The PDK used here is IHP SG13G2 with a modified .lib file: the timing, capacitance and power values were changed, while the .lef, .gds and wire RC files are unchanged. All results below are for the modified .lib, and differ from what the original PDK gives.

[config.mk]
export PLATFORM = ihp-sg13g2
export DESIGN_NAME = eros_domain_pwr_seq
export DESIGN_NICKNAME = d
export VERILOG_FILES = /design/src/rtl/eros_domain_pwr_seq.sv
export SDC_FILE = /design/constraint.sdc
export NUM_CORES = 1
export LEC_CHECK = 0
export BUFFER_PORTS_ARGS = -buffer_cell sg13g2_buf_2
export CORE_ASPECT_RATIO = 1.75
export CORE_MARGIN = 18
export CORE_UTILIZATION = 30
export DETAILED_ROUTE_END_ITERATION = 8
export LIB_FILES = /design/modified/sg13g2_stdcell_typ_1p20V_25C.lib
export PLACE_DENSITY_LB_ADDON = 0.1
export SLEW_MARGIN = 20
export SYNTH_ARGS = -nofsm -noshare
export SYNTH_HDL_FRONTEND = slang
export SYNTH_SLANG_ARGS = --single-unit
[constraint.sdc]
create_clock -name clk_i -period 1.9 [get_ports clk_i]
set_clock_uncertainty 0.15 [all_clocks]
set_input_delay 0.095 -clock clk_i [delete_from_list [all_inputs] [get_ports clk_i]]
set_output_delay 0.095 -clock clk_i [all_outputs]
set_load 0.02 [all_outputs]
[src/rtl/eros_domain_pwr_seq.sv]
// eros_domain_pwr_seq
// Per-domain power sequencer. On sleep each domain gates its clock, isolates,
// optionally enters retention and then opens its power switch. Wake runs the
// same steps in reverse order. Waits on the power-switch handshake are timed,
// and a sticky error flag is raised if the macro is slow to acknowledge.
module eros_domain_pwr_seq #(
    parameter int N_DOMAINS   = 3,
    parameter int CG_DELAY    = 2,
    parameter int ACK_TIMEOUT = 255
) (
    input  logic                 clk_i,
    input  logic                 rst_i,
    input  logic [N_DOMAINS-1:0] sleep_req_i,
    input  logic [N_DOMAINS-1:0] wake_req_i,
    input  logic [N_DOMAINS-1:0] retain_i,
    input  logic [N_DOMAINS-1:0] pwrgate_ack_ni,
    input  logic                 err_clear_i,
    output logic [N_DOMAINS-1:0] clk_en_o,
    output logic [N_DOMAINS-1:0] iso_o,
    output logic [N_DOMAINS-1:0] set_retentive_no,
    output logic [N_DOMAINS-1:0] pwrgate_no,
    output logic [N_DOMAINS-1:0] domain_on_o,
    output logic [N_DOMAINS-1:0] busy_o,
    output logic [N_DOMAINS-1:0] err_o,
    output logic                 irq_o
);

    // One counter serves both the clock-gate settle delay and the ack timeout,
    // so it is sized for the larger of the two and saturates instead of wrapping.
    localparam int CNT_MAX = (CG_DELAY > ACK_TIMEOUT) ? CG_DELAY : ACK_TIMEOUT;
    localparam int CNT_W   = $clog2(CNT_MAX + 1);

    localparam logic [CNT_W-1:0] CNT_ZERO = CNT_W'(0);
    localparam logic [CNT_W-1:0] CNT_ONE  = CNT_W'(1);
    localparam logic [CNT_W-1:0] CG_LAST  = CNT_W'(CG_DELAY - 1);
    localparam logic [CNT_W-1:0] TO_LAST  = CNT_W'(ACK_TIMEOUT - 1);
    localparam logic [CNT_W-1:0] TO_MAX   = CNT_W'(ACK_TIMEOUT);

    // Output bundle order: {clk_en, iso, set_retentive_n, pwrgate_n}
    localparam logic [3:0] OUT_RESET = 4'b1011;

    typedef enum logic [3:0] {
        ST_ON      = 4'd0,
        ST_CLK_OFF = 4'd1,
        ST_ISO     = 4'd2,
        ST_RET     = 4'd3,
        ST_PG      = 4'd4,
        ST_OFF     = 4'd5,
        ST_PU      = 4'd6,
        ST_UNRET   = 4'd7,
        ST_DEISO   = 4'd8,
        ST_CLK_ON  = 4'd9
    } state_t;

    // Macro-facing controls as a pure function of state. Registering this
    // value of the next state keeps every output aligned with its state.
    function automatic logic [3:0] seq_outputs(input state_t st, input logic retain);
        logic [3:0] o;
        case (st)
            ST_ON:      o = 4'b1011;
            ST_CLK_OFF: o = 4'b0011;
            ST_ISO:     o = 4'b0111;
            ST_RET:     o = {1'b0, 1'b1, ~retain, 1'b1};
            ST_PG:      o = {1'b0, 1'b1, ~retain, 1'b0};
            ST_OFF:     o = {1'b0, 1'b1, ~retain, 1'b0};
            ST_PU:      o = {1'b0, 1'b1, ~retain, 1'b1};
            ST_UNRET:   o = 4'b0111;
            ST_DEISO:   o = 4'b0011;
            ST_CLK_ON:  o = 4'b0011;
            default:    o = OUT_RESET;
        endcase
        return o;
    endfunction

    logic [N_DOMAINS-1:0] err_next_s;
    logic                 irq_r;

    for (genvar d = 0; d < N_DOMAINS; d++) begin : g_dom
        state_t           state_r, state_s;
        logic [CNT_W-1:0] cnt_r, cnt_s;
        logic             retain_r, retain_s;
        logic             err_r, err_s, err_set_s;
        logic [3:0]       out_r;
        logic             on_r, busy_r;

        // Next-state, counter and timeout detection for this domain.
        always_comb begin
            state_s   = state_r;
            cnt_s     = cnt_r;
            retain_s  = retain_r;
            err_set_s = 1'b0;
            case (state_r)
                ST_ON: begin
                    // Wake wins a tie, so a simultaneous pair keeps the domain up.
                    if (sleep_req_i[d] && !wake_req_i[d]) begin
                        state_s  = ST_CLK_OFF;
                        retain_s = retain_i[d];
                        cnt_s    = CNT_ZERO;
                    end else begin
                        state_s = ST_ON;
                    end
                end
                ST_CLK_OFF: begin
                    if (cnt_r == CG_LAST) begin
                        state_s = ST_ISO;
                        cnt_s   = CNT_ZERO;
                    end else begin
                        cnt_s = cnt_r + CNT_ONE;
                    end
                end
                ST_ISO: begin
                    state_s = ST_RET;
                end
                ST_RET: begin
                    state_s = ST_PG;
                    cnt_s   = CNT_ZERO;
                end
                ST_PG: begin
                    if (!pwrgate_ack_ni[d]) begin
                        state_s = ST_OFF;
                        cnt_s   = CNT_ZERO;
                    end else begin
                        if (cnt_r != TO_MAX) begin
                            cnt_s = cnt_r + CNT_ONE;
                        end else begin
                            cnt_s = cnt_r;
                        end
                        if (cnt_r == TO_LAST) begin
                            err_set_s = 1'b1;
                        end else begin
                            err_set_s = 1'b0;
                        end
                    end
                end
                ST_OFF: begin
                    if (wake_req_i[d]) begin
                        state_s = ST_PU;
                        cnt_s   = CNT_ZERO;
                    end else begin
                        state_s = ST_OFF;
                    end
                end
                ST_PU: begin
                    if (pwrgate_ack_ni[d]) begin
                        state_s = ST_UNRET;
                        cnt_s   = CNT_ZERO;
                    end else begin
                        if (cnt_r != TO_MAX) begin
                            cnt_s = cnt_r + CNT_ONE;
                        end else begin
                            cnt_s = cnt_r;
                        end
                        if (cnt_r == TO_LAST) begin
                            err_set_s = 1'b1;
                        end else begin
                            err_set_s = 1'b0;
                        end
                    end
                end
                ST_UNRET: begin
                    state_s = ST_DEISO;
                end
                ST_DEISO: begin
                    state_s = ST_CLK_ON;
                    cnt_s   = CNT_ZERO;
                end
                ST_CLK_ON: begin
                    if (cnt_r == CG_LAST) begin
                        state_s = ST_ON;
                        cnt_s   = CNT_ZERO;
                    end else begin
                        cnt_s = cnt_r + CNT_ONE;
                    end
                end
                default: begin
                    state_s = ST_ON;
                    cnt_s   = CNT_ZERO;
                end
            endcase
        end

        // Sticky error: a new timeout beats a clear arriving in the same cycle.
        always_comb begin
            if (err_set_s) begin
                err_s = 1'b1;
            end else if (err_clear_i) begin
                err_s = 1'b0;
            end else begin
                err_s = err_r;
            end
        end

        assign err_next_s[d] = err_s;

        // Domain state, counter and registered outputs; reset lands in ON.
        always_ff @(posedge clk_i or posedge rst_i) begin
            if (rst_i) begin
                state_r  <= ST_ON;
                cnt_r    <= CNT_ZERO;
                retain_r <= 1'b0;
                err_r    <= 1'b0;
                out_r    <= OUT_RESET;
                on_r     <= 1'b1;
                busy_r   <= 1'b0;
            end else begin
                state_r  <= state_s;
                cnt_r    <= cnt_s;
                retain_r <= retain_s;
                err_r    <= err_s;
                out_r    <= seq_outputs(state_s, retain_s);
                on_r     <= (state_s == ST_ON);
                busy_r   <= !((state_s == ST_ON) || (state_s == ST_OFF));
            end
        end

        assign clk_en_o[d]         = out_r[3];
        assign iso_o[d]            = out_r[2];
        assign set_retentive_no[d] = out_r[1];
        assign pwrgate_no[d]       = out_r[0];
        assign domain_on_o[d]      = on_r;
        assign busy_o[d]           = busy_r;
        assign err_o[d]            = err_r;
    end

    // Interrupt is registered from the same next-error vector as err_o.
    always_ff @(posedge clk_i or posedge rst_i) begin
        if (rst_i) begin
            irq_r <= 1'b0;
        end else begin
            irq_r <= |err_next_s;
        end
    end

    assign irq_o = irq_r;

endmodule

[ihp-sg13g2_excerpts/config.mk]
# Some lines of ihp-sg13g2/config.mk
# A value set with ?= is a default, which the design's own settings replace.
export DONT_USE_CELLS += \
sg13g2_lgcp_1 \
sg13g2_sighold \
sg13g2_slgcp_1 \
sg13g2_dfrbp_2
export CORE_MARGIN ?= 17.5
export PLACE_DENSITY ?= 0.65
export MIN_ROUTING_LAYER    ?= Metal2
export MAX_ROUTING_LAYER    ?= Metal5
[ihp-sg13g2_excerpts/tech.lef]
# Some lines of ihp-sg13g2/lef/sg13g2_tech.lef
LAYER Metal1
  TYPE ROUTING ;
  DIRECTION HORIZONTAL ;
  PITCH 0.42 ;
  WIDTH 0.16 ;
END Metal1
LAYER Metal2
  TYPE ROUTING ;
  DIRECTION VERTICAL ;
  PITCH 0.48 ;
  WIDTH 0.20 ;
END Metal2
LAYER Metal3
  TYPE ROUTING ;
  DIRECTION HORIZONTAL ;
  PITCH 0.42 ;
  WIDTH 0.20 ;
END Metal3
LAYER Metal4
  TYPE ROUTING ;
  DIRECTION VERTICAL ;
  PITCH 0.48 ;
  WIDTH 0.20 ;
END Metal4
LAYER Metal5
  TYPE ROUTING ;
  DIRECTION HORIZONTAL ;
  PITCH 0.42 ;
  WIDTH 0.20 ;
END Metal5
# Some lines of ihp-sg13g2/lef/sg13g2_stdcell.lef
SITE CoreSite
  CLASS CORE ;
  SIZE 0.48 BY 3.78 ;
END CoreSite
[ihp-sg13g2_excerpts/setRC.tcl]
# Some lines of ihp-sg13g2/setRC.tcl
# kohm/um and pF/um, for estimates until the routed wires are extracted.
set_layer_rc -layer Metal2 -resistance 2.53519E-03 -capacitance 1.69121E-04
set_layer_rc -layer Metal3 -resistance 1.54329E-03 -capacitance 1.82832E-04
set_layer_rc -layer Metal4 -resistance 6.31424E-04 -capacitance 1.66454E-04
set_layer_rc -layer Metal5 -resistance 6.84051E-04 -capacitance 8.57431E-05
set_wire_rc -signal -resistance 2.07259E-03 -capacitance 1.73072E-04
set_wire_rc -clock -resistance 2.48603E-03 -capacitance 1.44812E-04
[ihp-sg13g2_excerpts/modified/cells.lib]
/* Modified .lib (not the original IHP SG13G2 values) */
/* An excerpt, not the whole library; the values are the modified ones that the flow read. Cells:
   for some kinds of gate, the type with the most instances after synthesis of the first run. Some
   cells of the worst setup path after layout of the first run are included. Delay tables are given
   for some arcs of that path, cut to the rows and columns near its slews and loads. Of an arc's
   conditions, only those that set its delay on the path are kept. Further tables are examples, with
   their first few index points only. Everything else is left out. */
/* /design/modified/sg13g2_stdcell_typ_1p20V_25C.lib (modified) */
library (sg13g2_stdcell_typ_1p20V_25C) {
  delay_model : table_lookup;
  capacitive_load_unit (1,pf);
  leakage_power_unit : "1pW";
  time_unit : "1ns";
  voltage_unit : "1V";
  nom_voltage : 1.2;
  power_lut_template (POWER_7x7ds1) {
    variable_1 : input_transition_time;
    variable_2 : total_output_net_capacitance;
  }
  lu_table_template (TIMING_DELAY_7x7ds1) {
    variable_1 : input_net_transition;
    variable_2 : total_output_net_capacitance;
  }
  power_lut_template (passive_POWER_7x1ds1) {
    variable_1 : input_transition_time;
  }
  cell (sg13g2_a21o_1) {
    area : 12.7008;
    pin (X) {
      direction : "output";
      function : "((A1*A2)+B1)";
      timing () {
        related_pin : "B1";
        timing_sense : positive_unate;
        timing_type : combinational;
        when : "(A1 * !A2)";
        cell_rise (TIMING_DELAY_7x7ds1) {
          index_1 ("0.0966, 0.174, 0.3294");
          index_2 ("0.001, 0.0234");
          values ( \
            "0.062603, 0.111454", \
            "0.077904, 0.128435", \
            "0.0992542, 0.153209" \
          );
        }
      }
    }
    pin (A1) {
      direction : "input";
      capacitance : 0.00290781;
      rise_capacitance : 0.00289968;
      fall_capacitance : 0.00291595;
    }
    pin (A2) {
      direction : "input";
      capacitance : 0.00300385;
      rise_capacitance : 0.00305099;
      fall_capacitance : 0.00295671;
    }
    pin (B1) {
      direction : "input";
      capacitance : 0.00281584;
      rise_capacitance : 0.00288468;
      fall_capacitance : 0.00274702;
    }
  }
  cell (sg13g2_a21oi_1) {
    area : 9.072;
    cell_leakage_power : 127.069;
    pin (Y) {
      direction : "output";
      function : "!((A1*A2)+B1)";
      internal_power () {
        related_pin : "B1";
        rise_power (POWER_7x7ds1) {
          index_1 ("0.0186, 0.0966");
          index_2 ("0.001, 0.0234, 0.039");
          values ( \
            "0.00255754, 0.00306783, 0.00302076", \
            "0.00248975, 0.00278401, 0.00283879" \
          );
        }
      }
    }
    pin (A1) {
      direction : "input";
      capacitance : 0.00322489;
      rise_capacitance : 0.00319493;
      fall_capacitance : 0.00325485;
    }
    pin (A2) {
      direction : "input";
      capacitance : 0.00326295;
      rise_capacitance : 0.00331253;
      fall_capacitance : 0.00321338;
    }
    pin (B1) {
      direction : "input";
      capacitance : 0.00307977;
      rise_capacitance : 0.00315522;
      fall_capacitance : 0.00300434;
    }
  }
  cell (sg13g2_and2_1) {
    area : 9.072;
    cell_leakage_power : 265.587;
    pin (X) {
      direction : "output";
      function : "(A*B)";
      timing () {
        related_pin : "A";
        timing_sense : positive_unate;
        timing_type : combinational;
        cell_rise (TIMING_DELAY_7x7ds1) {
          index_1 ("0.0186, 0.0966, 0.174");
          index_2 ("0.001, 0.0234, 0.039");
          values ( \
            "0.0503861, 0.102662, 0.135877", \
            "0.0748503, 0.127866, 0.161023", \
            "0.0909044, 0.144548, 0.177876" \
          );
        }
      }
    }
    pin (A) {
      direction : "input";
      capacitance : 0.00259341;
      rise_capacitance : 0.00259526;
      fall_capacitance : 0.00259155;
    }
    pin (B) {
      direction : "input";
      capacitance : 0.00258684;
      rise_capacitance : 0.00264129;
      fall_capacitance : 0.00253239;
    }
  }
  cell (sg13g2_buf_1) {
    area : 7.2576;
    cell_leakage_power : 129.071;
    pin (X) {
      direction : "output";
      function : "A";
    }
    pin (A) {
      direction : "input";
      capacitance : 0.00203705;
      rise_capacitance : 0.00206346;
      fall_capacitance : 0.00201065;
    }
  }
  cell (sg13g2_dfrbpq_1) {
    area : 48.9888;
    cell_leakage_power : 561.568;
    pin (Q) {
      direction : "output";
      function : "IQ";
      timing () {
        related_pin : "CLK";
        timing_sense : non_unate;
        timing_type : rising_edge;
        cell_rise (TIMING_DELAY_7x7ds1) {
          index_1 ("0.0186, 0.0966");
          index_2 ("0.0234, 0.039");
          values ( \
            "0.15952, 0.190708", \
            "0.186985, 0.218256" \
          );
        }
      }
    }
    pin (CLK) {
      direction : "input";
      capacitance : 0.00246502;
      rise_capacitance : 0.00264272;
      fall_capacitance : 0.00225769;
      internal_power () {
        rise_power (passive_POWER_7x1ds1) {
          index_1 ("0.0186, 0.0966");
          values ( \
            "0.0121515, 0.0117266" \
          );
        }
      }
    }
    pin (D) {
      direction : "input";
      capacitance : 0.00126346;
      rise_capacitance : 0.00125448;
      fall_capacitance : 0.00127245;
    }
    pin (RESET_B) {
      direction : "input";
      capacitance : 0.00452713;
      rise_capacitance : 0.00453597;
      fall_capacitance : 0.00451976;
    }
    ff (IQ,IQN) {
      clear : "RESET_B'";
      clocked_on : "CLK";
      next_state : "D";
    }
  }
  cell (sg13g2_dlygate4sd3_1) {
    area : 16.3296;
    pin (X) {
      direction : "output";
      function : "A";
      timing () {
        related_pin : "A";
        timing_sense : positive_unate;
        timing_type : combinational;
        cell_fall (TIMING_DELAY_7x7ds1) {
          index_1 ("0.0186, 0.0966");
          index_2 ("0.001, 0.0234");
          values ( \
            "0.265608, 0.323418", \
            "0.297536, 0.355328" \
          );
        }
      }
    }
    pin (A) {
      direction : "input";
      capacitance : 0.00135158;
      rise_capacitance : 0.00133484;
      fall_capacitance : 0.00136831;
    }
  }
  cell (sg13g2_inv_1) {
    area : 5.4432;
    cell_leakage_power : 74.9738;
    pin (Y) {
      direction : "output";
      function : "!(A)";
      timing () {
        related_pin : "A";
        timing_sense : negative_unate;
        timing_type : combinational;
        cell_rise (TIMING_DELAY_7x7ds1) {
          index_1 ("0.0186, 0.0966");
          index_2 ("0.001, 0.0234, 0.039");
          values ( \
            "0.0189195, 0.0781051, 0.117886", \
            "0.0366467, 0.117189, 0.158555" \
          );
        }
      }
    }
    pin (A) {
      direction : "input";
      capacitance : 0.00312552;
      rise_capacitance : 0.00318193;
      fall_capacitance : 0.00306912;
    }
  }
  cell (sg13g2_mux2_1) {
    area : 18.144;
    cell_leakage_power : 325.167;
    pin (X) {
      direction : "output";
      function : "(!S*A0)+(S*A1)";
      timing () {
        related_pin : "A0";
        timing_sense : positive_unate;
        timing_type : combinational;
        cell_rise (TIMING_DELAY_7x7ds1) {
          index_1 ("0.0186, 0.0966, 0.174");
          index_2 ("0.001, 0.0234");
          values ( \
            "0.0458799, 0.0868911", \
            "0.0665036, 0.107708", \
            "0.0805379, 0.122261" \
          );
        }
      }
    }
    pin (A0) {
      direction : "input";
      capacitance : 0.00344788;
      rise_capacitance : 0.00350053;
      fall_capacitance : 0.00339522;
    }
    pin (A1) {
      direction : "input";
      capacitance : 0.00357692;
      rise_capacitance : 0.00362936;
      fall_capacitance : 0.00352448;
    }
    pin (S) {
      direction : "input";
      capacitance : 0.00626238;
      rise_capacitance : 0.00631977;
      fall_capacitance : 0.006205;
    }
  }
  cell (sg13g2_nand2_1) {
    area : 7.2576;
    cell_leakage_power : 83.683;
    pin (Y) {
      direction : "output";
      function : "!(A*B)";
    }
    pin (A) {
      direction : "input";
      capacitance : 0.00265506;
      rise_capacitance : 0.00269343;
      fall_capacitance : 0.00261668;
    }
    pin (B) {
      direction : "input";
      capacitance : 0.00273987;
      rise_capacitance : 0.00284835;
      fall_capacitance : 0.00263138;
    }
  }
  cell (sg13g2_nand4_1) {
    area : 10.8864;
    pin (Y) {
      direction : "output";
      function : "!(A*B*C*D)";
      timing () {
        related_pin : "C";
        timing_sense : negative_unate;
        timing_type : combinational;
        cell_fall (TIMING_DELAY_7x7ds1) {
          index_1 ("0.0186, 0.0966");
          index_2 ("0.001, 0.0234");
          values ( \
            "0.0649356, 0.210833", \
            "0.0859688, 0.235424" \
          );
        }
      }
    }
    pin (A) {
      direction : "input";
      capacitance : 0.00264135;
      rise_capacitance : 0.00267027;
      fall_capacitance : 0.00261241;
    }
    pin (B) {
      direction : "input";
      capacitance : 0.00276951;
      rise_capacitance : 0.00285842;
      fall_capacitance : 0.00268059;
    }
    pin (C) {
      direction : "input";
      capacitance : 0.00278674;
      rise_capacitance : 0.00288735;
      fall_capacitance : 0.00268614;
    }
    pin (D) {
      direction : "input";
      capacitance : 0.00275939;
      rise_capacitance : 0.00287157;
      fall_capacitance : 0.00264723;
    }
  }
  cell (sg13g2_nor2_1) {
    area : 7.2576;
    cell_leakage_power : 148.433;
    pin (Y) {
      direction : "output";
      function : "!(A+B)";
    }
    pin (A) {
      direction : "input";
      capacitance : 0.00273661;
      rise_capacitance : 0.00271096;
      fall_capacitance : 0.00276226;
    }
    pin (B) {
      direction : "input";
      capacitance : 0.00262715;
      rise_capacitance : 0.00269349;
      fall_capacitance : 0.00256081;
    }
  }
  cell (sg13g2_nor2b_1) {
    area : 9.072;
    pin (Y) {
      direction : "output";
      function : "!(A+!B_N)";
      timing () {
        related_pin : "B_N";
        timing_sense : positive_unate;
        timing_type : combinational;
        cell_rise (TIMING_DELAY_7x7ds1) {
          index_1 ("0.0186, 0.0966, 0.174, 0.3294");
          index_2 ("0.001, 0.0234");
          values ( \
            "0.04601, 0.130047", \
            "0.0674746, 0.15167", \
            "0.081273, 0.165585", \
            "0.100902, 0.185724" \
          );
        }
      }
    }
    pin (A) {
      direction : "input";
      capacitance : 0.00263113;
      rise_capacitance : 0.00269764;
      fall_capacitance : 0.00256462;
    }
    pin (B_N) {
      direction : "input";
      capacitance : 0.00203934;
      rise_capacitance : 0.00206652;
      fall_capacitance : 0.00201217;
    }
  }
  cell (sg13g2_o21ai_1) {
    area : 9.072;
    cell_leakage_power : 112.71;
    pin (Y) {
      direction : "output";
      function : "!((A1+A2)*B1)";
      timing () {
        related_pin : "A2";
        timing_sense : negative_unate;
        timing_type : combinational;
        cell_rise (TIMING_DELAY_7x7ds1) {
          index_1 ("0.174, 0.3294, 0.6408");
          index_2 ("0.001, 0.0234");
          values ( \
            "0.0629544, 0.166341", \
            "0.0802291, 0.203865", \
            "0.105725, 0.263776" \
          );
        }
      }
      internal_power () {
        related_pin : "B1";
        rise_power (POWER_7x7ds1) {
          index_1 ("0.0186, 0.0966, 0.174");
          index_2 ("0.001, 0.0234");
          values ( \
            "0.00248564, 0.00323941", \
            "0.00226054, 0.00289299", \
            "0.00247817, 0.00268068" \
          );
        }
      }
    }
    pin (A1) {
      direction : "input";
      capacitance : 0.0030344;
      rise_capacitance : 0.00311776;
      fall_capacitance : 0.00295103;
    }
    pin (A2) {
      direction : "input";
      capacitance : 0.00300654;
      rise_capacitance : 0.00317479;
      fall_capacitance : 0.00283829;
    }
    pin (B1) {
      direction : "input";
      capacitance : 0.00288867;
      rise_capacitance : 0.00296966;
      fall_capacitance : 0.00280768;
    }
  }
  cell (sg13g2_or2_1) {
    area : 9.072;
    cell_leakage_power : 212.556;
    pin (X) {
      direction : "output";
      function : "(A+B)";
      timing () {
        related_pin : "A";
        timing_sense : positive_unate;
        timing_type : combinational;
        cell_rise (TIMING_DELAY_7x7ds1) {
          index_1 ("0.0186, 0.0966, 0.174");
          index_2 ("0.001, 0.0234");
          values ( \
            "0.0636944, 0.138245", \
            "0.105689, 0.180832", \
            "0.132772, 0.208896" \
          );
        }
      }
    }
    pin (A) {
      direction : "input";
      capacitance : 0.00264156;
      rise_capacitance : 0.00263145;
      fall_capacitance : 0.00265166;
    }
    pin (B) {
      direction : "input";
      capacitance : 0.00245792;
      rise_capacitance : 0.00251339;
      fall_capacitance : 0.00240244;
    }
  }
  cell (sg13g2_xnor2_1) {
    area : 14.5152;
    cell_leakage_power : 243.459;
    pin (Y) {
      direction : "output";
      function : "!(A^B)";
      timing () {
        related_pin : "A";
        timing_sense : non_unate;
        timing_type : combinational;
        cell_rise (TIMING_DELAY_7x7ds1) {
          index_1 ("0.0186, 0.0966, 0.174");
          index_2 ("0.001, 0.0234, 0.039");
          values ( \
            "0.0484125, 0.165909, 0.245949", \
            "0.0729246, 0.194539, 0.274902", \
            "0.088152, 0.219267, 0.300324" \
          );
        }
      }
    }
    pin (A) {
      direction : "input";
      capacitance : 0.00708346;
      rise_capacitance : 0.00712527;
      fall_capacitance : 0.00704164;
    }
    pin (B) {
      direction : "input";
      capacitance : 0.00641127;
      rise_capacitance : 0.00643811;
      fall_capacitance : 0.00638443;
    }
  }
}
(results with the modified .lib)
Use of the excerpt's cells after synthesis of the first run
{"cell": "dfrbpq_1", "count": 58, "area_um2": 2841.4}
{"cell": "o21ai_1", "count": 47, "area_um2": 426.4}
{"cell": "nor2_1", "count": 44, "area_um2": 319.3}
{"cell": "inv_1", "count": 41, "area_um2": 223.2}
{"cell": "a21oi_1", "count": 38, "area_um2": 344.7}
{"cell": "nand2_1", "count": 32, "area_um2": 232.2}
{"cell": "buf_1", "count": 18, "area_um2": 130.6}
{"cell": "nor2b_1", "count": 16, "area_um2": 145.2}
{"cell": "and2_1", "count": 12, "area_um2": 108.9}
{"cell": "nand4_1", "count": 9, "area_um2": 98.0}
{"cell": "mux2_1", "count": 5, "area_um2": 90.7}
{"cell": "xnor2_1", "count": 5, "area_um2": 72.6}
{"cell": "a21o_1", "count": 5, "area_um2": 63.5}
{"cell": "or2_1", "count": 3, "area_um2": 27.2}
{"cell": "other types (17)", "count": 89, "area_um2": 970.4}
{"cell": "total", "count": 422, "area_um2": 6094.2}

Slew, load and delay along the final worst setup path of the first run
Extracted parasitics: loads include the wires, and delays are computed at the effective capacitance, not at the whole load.
{"block": "layout_launch", "path_kind": "reg2reg", "launch_clock_arrival_ns": 0.1972}
{"cell": "dfrbpq_1", "pins": "CLK to Q", "edges": "rise to rise", "input_wire_delay_ns": 0.0000, "input_transition_ns": 0.0173, "fanout": 8, "load_cap_pF": 0.0364, "cell_delay_ns": 0.1848, "out_arrival_ns": 0.3820}
{"cell": "nor2b_1", "pins": "B_N to Y", "edges": "rise to rise", "input_wire_delay_ns": 0.0002, "input_transition_ns": 0.1101, "fanout": 2, "load_cap_pF": 0.0091, "cell_delay_ns": 0.1002, "out_arrival_ns": 0.4824}
{"cell": "nand4_1", "pins": "C to Y", "edges": "rise to fall", "input_wire_delay_ns": 0.0001, "input_transition_ns": 0.0617, "fanout": 3, "load_cap_pF": 0.0172, "cell_delay_ns": 0.1836, "out_arrival_ns": 0.6660}
{"cell": "o21ai_1", "pins": "A2 to Y", "edges": "fall to rise", "input_wire_delay_ns": 0.0001, "input_transition_ns": 0.1776, "fanout": 4, "load_cap_pF": 0.0186, "cell_delay_ns": 0.1449, "out_arrival_ns": 0.8110}
{"cell": "a21o_1", "pins": "B1 to X", "edges": "rise to rise", "input_wire_delay_ns": 0.0002, "input_transition_ns": 0.1304, "fanout": 1, "load_cap_pF": 0.0060, "cell_delay_ns": 0.0804, "out_arrival_ns": 0.8916}
{"cell": "o21ai_1", "pins": "B1 to Y", "edges": "rise to fall", "input_wire_delay_ns": 0.0001, "input_transition_ns": 0.0286, "fanout": 1, "load_cap_pF": 0.0030, "cell_delay_ns": 0.0244, "out_arrival_ns": 0.9161}
{"cell": "dlygate4sd3_1", "pins": "A to X", "edges": "fall to fall", "input_wire_delay_ns": 0.0000, "input_transition_ns": 0.0261, "fanout": 1, "load_cap_pF": 0.0031, "cell_delay_ns": 0.2740, "out_arrival_ns": 1.1901}
{"block": "layout_path_end", "arrival_time_ns": 1.1902, "t_required_ns": 1.8633, "slack_ns": 0.6732}

(results with the modified .lib)
==> results of run 1 <==
## synthesized netlist by cell type (all sizes together), types with 4 or more instances
master  instances
o21ai          47
buf            30
inv            41
a21o            5
nor2           46
a22oi           9
nand4           9
and4            4
nor4            9
nand2          33
a21oi          38
nor3            5
nor2b          16
dfrbpq         58
xnor2           5
mux2            5
and2           12
and3            5
nand3          17
nand2b         16
## layout make-up
cell class / count / area, µm² / share of cell area [%]
Sequential cell: 58 / 2840 / 38.2
Clock buffer: 23 / 804 / 10.8
Multi-Input combinational cell: 293 / 2750 / 37.0
Timing Repair Buffer: 79 / 813 / 10.9
Inverter: 41 / 223 / 3.00
## where the power goes
part	total [µW]	internal (µW)	switching, µW
registers	2030	1960	69.3
logic	680	344	336
clock network	2110	1670	439
## state kept, by name, summed over array words and instances (netlist names)
name,cells
g_dom.err_r,3
g_dom.state_r,12
g_dom.busy_r,3
g_dom.on_r,3
g_dom.out_r,9
g_dom.retain_r,3
g_dom.cnt_r,24
irq_o,1
## worst paths after layout
kind                                   start                  end  slack (ps)  depth (start not counted)
setup / recovery           g_dom[0].cnt_r[0]  g_dom[0].state_r[0]         670                          6
hold / removal             g_dom[0].retain_r    g_dom[0].out_r[1]          50                          2
setup reg to reg           g_dom[0].cnt_r[0]  g_dom[0].state_r[0]         670                          6
hold reg to reg            g_dom[0].retain_r    g_dom[0].out_r[1]          50                          2
max in group asynchronous              rst_i    g_dom[1].cnt_r[5]         970                          5
min in group asynchronous              rst_i        g_dom[0].on_r         270                          3
## layer usage
layer / routed length [µm] / share of wire, %
Metal2: 6810 / 58
Metal3: 4550 / 39
Metal4: 358 / 3.1
Metal5: 0 / 0
## stage by stage
stage | std cells | util [%] | setup WS (ps) | cell area (µm²)
after floorplan | 422 | - | 719 | 6090
after global placement | 452 | 31.9 | 857 | 6320
after detailed placement | 452 | 31.9 | 842 | 6320
after CTS | 494 | 37.5 | 675 | 7440
after global routing | 494 | 37.5 | 549 | 7440
final | 494 | 37.5 | 673 | 7440
## worst min-delay path, delay by kind of cell (launching register included)
kind	cells	cell delay [ps]
DFF	1	120
buffers and inverters	1	30
and+or+nand+nor	1	20
## logic make-up (layout without fill, tap and decap cells)
logic type             after synthesis  in the layout  synth area share [%]
XOR/XNOR                             8              8                  1.91
multiplexers                         5              5                  1.49
flip-flops                          58             58                  46.6
AO/OA/AOI/OAI                      102            102                  16.0
AND/OR/NAND/NOR                    178            178                  25.8
buffers and inverters               71            143                  8.19
==> run_results.csv, run 1 <==
group,metric,value,unit
power_and_ir_drop,ir_worst_vdd,4.98,mV
floorplanning,die_area,0.0323,mm²
clocking,cts.clk_slew.worst_paths,20,ps
global_routing,antenna_found_initial,0,
placed_design,io_buffers,36,
clocking,cts.sinks,58,
clocking,cts_buffers,17,
final_layout,final_net_count,505,
clocking,hold_buffers,19,
synth,synth-main-ff-cell,"dfrbpq_1",
placed_design,place_congestion,0.472,
power_and_ir_drop,pwr_density_cell,648,mW/mm²
timing,setup-tns-final,0,ps
synth,ys_types,31,
floorplanning,start_util,30.7,%
synth,synth-seq-cells,58,
synth,synthCells,422,
synth,synth_top_area_cell,"dfrbpq_1",
final_layout,antenna-diode-count,0,
final_layout,area_growth,22.0,%
hold_path,holdCritPathClass,"reg2reg",
global_routing,gr-usage-metal3,7.46,%
worst_setup_path,cp_max_fo,8,
timing,fmax,815,MHz
run,cap_viol_max_count,0,
clocking,cts_setup_buffers,0,
drt,drt-pass1-iter-count,4,
synth,syn_area,0.00609,mm²
global_routing,globalRouteTotalUtil,5.17,%
timing,fin_hold_ws,45.6,ps
worst_setup_path,arrival,1190,ps
clocking,cts_resized,0,
clocking,cts_max_path_buffers,2,
worst_setup_path,cp_num_buf_inv,1,
final_layout,final_cell_mix,"58 x dfrbpq_1, 47 x o21ai_1, 44 x nor2_1, 43 x buf_2, 41 x inv_1",
timing,maxSlewViolCount,0,
global_routing,grt_first_pass_wirelength,18700,µm
timing,finalHoldViolations,0,
drt,vias_per_cell,6.19,
worst_setup_path,critPathSlowestCell,"dlygate4sd3_1",
clocking,cts_max_level,4,
floorplanning,ios,37,
worst_setup_path,critPathTopFamily,"simple AND/OR/NAND/NOR gates",
synth,synth.avg_cell_area,14.4,µm²
timing,worst_pin_slew,274,ps
drt,route.detailed.drc,0,
final_layout,layout-drive-gt1-share,13.0,%
floorplanning,taps,0,
timing,fanout_violations,1,
worst_setup_path,crit_top_cell,"o21ai_1",
drt,wl_per_cell,23.7,µm
drt,vias,3058,
power_and_ir_drop,leakagePower,0.800,µW
drt,drtIter0Drc,184,
clocking,cts_root_buffer,"buf_8",
power_and_ir_drop,p_total,4820,µW
floorplanning,die-height,225,µm
synth,synth_top_area_share,46.6,%
timing,relSlewSlack,89.1,%
worst_setup_path,start_kind,"flop",
synth,syn_nets,437,
final_layout,layout_commonest_cell,"dfrbpq_1",
drt,wirelength,11700,µm
timing,finalSetupViolCount,0,
global_routing,gr-total-overflow,0,
clocking,cts_tree,"built",
global_routing,gr-max-usage-layer,"Metal2",
global_routing,grt.metal4_usage,0.150,%
floorplanning,core,0.0198,mm²
timing,rsz0062_at_grt,"false",
clocking,clk-insertion-delay-late,200,ps
floorplanning,die_w,144,µm
drt,antenna_left,0,
global_routing,grt_pass1_vias,2990,
worst_setup_path,worst_ep_required_time,1860,ps
synth,synth.area.top_cells,"dfrbpq_1 47%, o21ai_1 7.0%, a21oi_1 5.7%",
global_routing,metal2_usage,13.6,%
worst_setup_path,crit_path_max_incr_delay,270,ps
timing,finalCriticalPeriod,1230,ps
worst_setup_path,crit_path_cell_trace,"nor2b_1, nand4_1, o21ai_1, a21o_1, o21ai_1, dlygate4sd3_1",
global_routing,grt_max_degree,17,
timing,finalCritPeriodShare,64.6,%
floorplanning,num_rows,49,
final_layout,fillers,1288,
worst_setup_path,criticalPathCategory,"reg2reg",
status,status,"complete, but fails checks",
worst_setup_path,cp-end-kind,"flop",
placed_design,dp_hpwl,8790,µm
synth,yosys_warnings,1,
synth,ys_seq_area_share,46.6,%
status,violations,"fanout limit",
(Power assumes the default switching activity.)
==> run 2: changes to the inputs <==
==> constraint.sdc (replaced) <==
create_clock -name clk_i -period 1.1 [get_ports clk_i]
set_clock_uncertainty 0.15 [all_clocks]
set_input_delay 0.055 -clock clk_i [delete_from_list [all_inputs] [get_ports clk_i]]
set_output_delay 0.055 -clock clk_i [all_outputs]
set_load 0.02 [all_outputs]
(results with the modified .lib)
==> run_results.csv, run 2 (synthesis results as in run 1) <==
group,metric,value,unit
power_and_ir_drop,power_frac_comb,13.9,%
global_routing,globalRouteTotalUtil,5.33,%
drt,drtIter0Drc,229,
final_layout,area_growth,23.9,%
timing,setup-tns-final,0,ps
worst_setup_path,arrival,1010,ps
global_routing,grt_pass1_vias,3073,
final_layout,final_cell_mix,"58 x dfrbpq_1, 47 x o21ai_1, 46 x buf_2, 44 x nor2_1, 40 x inv_1",
clocking,cts.sinks,58,
timing,finalCritPeriodShare,95.4,%
global_routing,gr-total-overflow,0,
placed_design,io_buffers,36,
worst_setup_path,crit_path_cell_trace,"or2_1, nor4_2, mux2_1, dlygate4sd3_1",
timing,finalCriticalPeriod,1050,ps
power_and_ir_drop,ir_worst_vdd,14.1,mV
floorplanning,core,0.0198,mm²
clocking,cts_buffers,17,
worst_setup_path,worst_ep_required_time,1060,ps
final_layout,fin_cells,505,
global_routing,metal2_usage,14.7,%
timing,fanout_violations,1,
clocking,cts_max_path_buffers,2,
timing,maxSlewViolCount,0,
worst_setup_path,start_kind,"flop",
power_and_ir_drop,power.share.switching,17.5,%
timing,worst_pin_slew,232,ps
drt,route.detailed.drc,0,
floorplanning,die_area,0.0323,mm²
drt,wirelength,11800,µm
worst_setup_path,cp_max_fo,8,
timing,relSlewSlack,90.7,%
worst_setup_path,critPathSlowestCell,"dlygate4sd3_1",
final_layout,fillers,1283,
hold_path,hold_start,"g_dom[1].retain_r",
final_layout,largest_reg_flops,24,
final_layout,top_regs,"g_dom.cnt_r x24, g_dom.state_r x12, g_dom.out_r x9",
floorplanning,num_rows,49,
floorplanning,die-height,225,µm
final_layout,layout-drive-gt1-share,13.9,%
drt,drt-pass1-iter-count,4,
floorplanning,die_w,144,µm
timing,fin_hold_ws,50.5,ps
drt,vias_per_cell,5.93,
global_routing,grt_max_degree,17,
final_layout,finalInstanceArea,0.00755,mm²
floorplanning,taps,0,
timing,finalHoldViolations,0,
clocking,cts_max_level,4,
status,violations,"fanout limit",
floorplanning,start_util,30.7,%
power_and_ir_drop,p_seq_share,42.3,%
global_routing,gr-max-usage-layer,"Metal2",
drt,wl_per_cell,23.4,µm
timing,fmax,953,MHz
final_layout,layout_commonest_cell,"dfrbpq_1",
clocking,cts_root_buffer,"buf_8",
worst_setup_path,cp-end-kind,"flop",
status,status,"complete, but fails checks",
global_routing,grt.metal4_usage,0.0546,%
final_layout,antenna-diode-count,0,
timing,finalSetupViolCount,0,
placed_design,dp_hpwl,9080,µm
clocking,cts.clk_slew.worst_paths,20,ps
global_routing,antenna_found_initial,0,
drt,antenna_left,0,
power_and_ir_drop,pwr_density_cell,1100,mW/mm²
worst_setup_path,setup.worst_path.start,"g_dom[2].state_r[1]",
drt,vias,2993,
placed_design,place_area,0.00642,mm²
worst_setup_path,r2r_start,"g_dom[2].state_r[1]",
power_and_ir_drop,clock_power_share,43.9,%
placed_design,place_congestion,0.475,
final_layout,top_register,"g_dom.cnt_r",
worst_setup_path,reg2regPathDepth,4,
run,cap_viol_max_count,0,
final_layout,final_net_count,516,
clocking,cts_setup_buffers,0,
global_routing,grt_first_pass_wirelength,19200,µm
power_and_ir_drop,leakagePower,0.796,µW
power_and_ir_drop,power_switching,1450,µW
clocking,clk-insertion-delay-late,200,ps
worst_setup_path,criticalPathCategory,"reg2reg",
global_routing,gr-usage-metal3,7.19,%
hold_path,hold_path_depth,2,
floorplanning,ios,37,
timing,rsz0062_at_grt,"false",
worst_setup_path,crit_path_max_incr_delay,270,ps
power_and_ir_drop,power.internal,6840,µW
hold_path,holdCritPathClass,"reg2reg",
clocking,cts_tree,"built",
placed_design,dp.cells,463,
## run 2: path summary, 6_finish.rpt
path / to / slack [ps]
worst max-delay path: g_dom[2].retain_r / 50
worst min-delay path: g_dom[1].out_r[1] / 50
worst max register to register: g_dom[2].retain_r / 50
worst min register to register: g_dom[1].out_r[1] / 50
max in group asynchronous: g_dom[0].cnt_r[5] / 330
min in group asynchronous: g_dom[0].out_r[0] / 140
## run 2: repair_timing
| action | CTS | global route |
|---|---|---|
| gates resized for setup | 0 | 2 |
| endpoints found under the hold margin | 30 | 0 |
| endpoints found under the setup margin | 0 | 1 |
| hold buffers | 19 | 0 |
## run 2: per-stage QoR
step | setup slack [ps] | power, µW | util (%)
CTS | 3.79 | 8370 | 38.0
global route | 0.758 | 8610 | 38.1
floorplan | 243 | 4320 | -
detailed placement | 128 | 4610 | 32.4
global placement | 141 | 4610 | 32.4
finish | 50.3 | 8290 | 38.1
## run 2: final cells by class
type	instances	area (µm²)	share of cell area [%]
Clock buffer	23	804	10.6
Multi-Input combinational cell	293	2770	36.6
Sequential cell	58	2840	37.6
Timing Repair Buffer	90	914	12.1
Inverter	41	225	2.98
## run 2: power by group through the flow
stage,Combinational (µW),Sequential [µW],Clock [µW]
2_1_floorplan,853,3470,0
3_3_place_gp,1080,3520,0
3_5_place_dp,1090,3520,0
4_1_cts,1170,3510,3700
5_1_grt,1280,3530,3800
6_report,1150,3510,3640
## run 2: layer usage
metal	up-vias	routed length, µm
Metal1	1630	-
Metal2	1331	7190
Metal3	32	4490
Metal4	0	167
Metal5	-	0
## run 2: worst max-delay path: cells and delay by family, from the launching register on
kind	cells	cell delay, ps
buffers and inverters	1	270
muxes	1	100
DFF	1	170
and+or+nand+nor	2	280
==> run 3: changes to the inputs <==
--- a/config.mk
+++ b/config.mk
@@ -5,6 +5,7 @@
 export SDC_FILE = /design/constraint.sdc
 export NUM_CORES = 1
 export LEC_CHECK = 0
+export ABC_AREA = 1
 export BUFFER_PORTS_ARGS = -buffer_cell sg13g2_buf_2
 export CORE_ASPECT_RATIO = 1.75
 export CORE_MARGIN = 18
(results with the modified .lib)
==> run_results.csv, run 3 <==
group,metric,value,unit
final_layout,fin_cells,533,
worst_setup_path,r2r_start,"g_dom[1].state_r[1]",
timing,finalCriticalPeriod,1060,ps
final_layout,area_growth,24.4,%
worst_setup_path,arrival,1020,ps
power_and_ir_drop,leakagePower,0.825,µW
final_layout,layout-drive-gt1-share,25.3,%
clocking,cts_buffers,17,
worst_setup_path,cp-end-kind,"flop",
placed_design,io_buffers,36,
drt,drtIter0Drc,181,
placed_design,dp.cells,486,
final_layout,fin_util,37.8,%
worst_setup_path,criticalPathCategory,"reg2reg",
timing,finalCritPeriodShare,95.9,%
timing,maxSlewViolCount,0,
global_routing,grt_pass1_vias,3085,
power_and_ir_drop,p_seq_share,37.8,%
worst_setup_path,worst_ep_required_time,1060,ps
global_routing,grt_max_degree,17,
drt,drt-pass1-iter-count,5,
timing,fanout_violations,1,
timing,fmax,948,MHz
placed_design,dp_hpwl,9580,µm
timing,relSlewSlack,90.7,%
worst_setup_path,reg2regPathDepth,6,
clocking,cts_max_path_buffers,2,
hold_path,min_to,"g_dom[0].err_r",
global_routing,gr-total-overflow,0,
synth,synth.area.top_cells,"dfrbpq_1 46%, o21ai_1 8.0%, nand2_1 6.6%",
final_layout,finalInstanceArea,0.00772,mm²
worst_setup_path,crit_path_cell_trace,"nor2_1, nand3_1, buf_4, mux2_1, dlygate4sd3_1, nor2b_1",
drt,vias_per_cell,5.61,
clocking,cts_root_buffer,"buf_8",
floorplanning,die_area,0.0327,mm²
timing,finalSetupViolCount,0,
worst_setup_path,r2r_end,"g_dom[1].out_r[1]",
floorplanning,ios,37,
drt,antenna_left,0,
worst_setup_path,cp_max_fo,4,
drt,route.detailed.drc,0,
power_and_ir_drop,clock_power_share,31.5,%
hold_path,hold_path_depth,2,
worst_setup_path,start_kind,"flop",
clocking,clk-insertion-delay-late,200,ps
drt,vias,2990,
final_layout,largest_reg_flops,24,
clocking,cts.sinks,58,
global_routing,gr-usage-metal3,7.46,%
synth,ys_types,23,
final_layout,layout_commonest_cell,"inv_1",
synth,syn_area,0.00620,mm²
run,cap_viol_max_count,0,
global_routing,antenna_found_initial,0,
drt,wl_per_cell,22.5,µm
synth,synth-main-ff-cell,"dfrbpq_1",
placed_design,place_congestion,0.488,
power_and_ir_drop,power.share.switching,23.9,%
clocking,cts.clk_slew.worst_paths,20,ps
worst_setup_path,critPathSlowestCell,"dlygate4sd3_1",
drt,wirelength,12000,µm
global_routing,metal2_usage,14.7,%
global_routing,gr-max-usage-layer,"Metal2",
floorplanning,num_rows,50,
synth,synthCells,452,
synth,yosys_warnings,1,
synth,ys_seq_area_share,45.8,%
worst_setup_path,crit_path_max_incr_delay,270,ps
final_layout,antenna-diode-count,0,
clocking,cts_max_level,4,
final_layout,final_cell_mix,"59 x inv_1, 58 x dfrbpq_1, 55 x nand2_1, 55 x o21ai_1, 52 x nor2_1",
floorplanning,core,0.0204,mm²
power_and_ir_drop,power_frac_comb,30.7,%
floorplanning,die-height,226,µm
final_layout,final_net_count,544,
floorplanning,taps,0,
synth,synth_most_common_cell,"inv_1",
floorplanning,start_util,30.4,%
power_and_ir_drop,power_switching,2760,µW
hold_path,holdCritPathClass,"reg2reg",
global_routing,grt.metal4_usage,0.269,%
synth,synth.avg_cell_area,13.7,µm²
status,status,"complete, but fails checks",
final_layout,top_regs,"g_dom.cnt_r x24, g_dom.state_r x12, g_dom.out_r x9",
global_routing,globalRouteTotalUtil,5.37,%
status,violations,"fanout limit",
power_and_ir_drop,power.internal,8800,µW
global_routing,grt_first_pass_wirelength,19500,µm
timing,worst_pin_slew,233,ps
power_and_ir_drop,pwr_density_cell,1500,mW/mm²
floorplanning,die_w,145,µm
synth,netlist_top_cells_count,"60 x inv_1, 58 x dfrbpq_1, 56 x nand2_1, 56 x nor2_1, 55 x o21ai_1",
synth,synth_top_area_cell,"dfrbpq_1",
synth,synth_top_area_share,45.8,%
hold_path,hold_start,"g_dom[0].err_r",
power_and_ir_drop,ir_worst_vdd,16.7,mV
timing,finalHoldViolations,0,
worst_setup_path,ff2ff_setup_slack,40,ps
synth,synth-seq-cells,58,
synth,syn_nets,467,
placed_design,place_area,0.00653,mm²
clocking,cts_tree,"built",
final_layout,top_register,"g_dom.cnt_r",
-- run 3: logic make-up after synthesis --
kind of cell              count (synthesis)  share of synthesized area, %
buffers and inverters                    84                          8.25
AOI/OAI and AO/OA                        70                          10.3
xor gates and xnor gates                  6                          1.40
muxes                                     3                         0.877
DFF                                      58                          45.8
and+or+nand+nor                         231                          33.3
-- run 3: stage by stage --
stage / power (µW) / setup TNS (ps) / setup WS [ps] / hold WS [ps]
after floorplan: 6920 / 0 / 326 / -37.2
after global placement: 7730 / 0 / 162 / 23.8
after detailed placement: 7730 / 0 / 190 / 27.1
after CTS: 11600 / 0 / 24.9 / 62.2
after global routing: 12100 / -2.43 / -2.43 / 77.3
final: 11600 / 0 / 44.9 / 65.5
-- run 3: routing by layer --
metal	wire length (µm)	vias up
Metal1	-	1625
Metal2	6950	1310
Metal3	4720	50
Metal4	327	5
Metal5	10	-
-- run 3: power groups by stage --
stage / sequential (µW) / clock [µW] / combinational, µW
5_1_grt: 4410 / 3790 / 3950
3_5_place_dp: 4380 / 0 / 3340
6_report: 4370 / 3650 / 3540
2_1_floorplan: 4350 / 0 / 2570
4_1_cts: 4370 / 3700 / 3520
3_3_place_gp: 4390 / 0 / 3340
-- run 3: what timing repair did --
action                                  CTS  global route
resized for setup                         0             5
hold buffers                             20             0
endpoints found under the setup margin    0             5
setup buffers                             0             4
endpoints found under the hold margin    58             0
-- run 3: how the worst max path moves through the flow --
| stage | slack, ps | to | cells after the start | from |
|---|---|---|---|---|
| floorplan | 330 | g_dom[1].on_r | 10 | g_dom[1].cnt_r[0] |
| CTS | 20 | g_dom[1].out_r[1] | 5 | g_dom[1].state_r[3] |
| detailed placement | 190 | g_dom[0].cnt_r[0] | 8 | g_dom[0].state_r[2] |
| global placement | 160 | g_dom[1].on_r | 8 | g_dom[1].cnt_r[4] |
| finish | 40 | g_dom[1].out_r[1] | 6 | g_dom[1].state_r[1] |
| global route | -2 | g_dom[1].out_r[1] | 6 | g_dom[1].state_r[1] |
-- run 3: layout make-up --
| class | count | area (µm²) |
|---|---|---|
| fillers | 1336 | 12700 |
| multi-input cells | 310 | 2870 |
| flip-flops and latches | 58 | 2840 |
| clock buffers | 23 | 804 |
| repair buffers | 70 | 777 |
| inverters | 72 | 426 |
-- run 3: critical path: cells and delay by family (launching register included) --
family	cells	cell delay, ps
mux	1	80
buf+inv	2	340
flops	1	150
simple gates	3	250
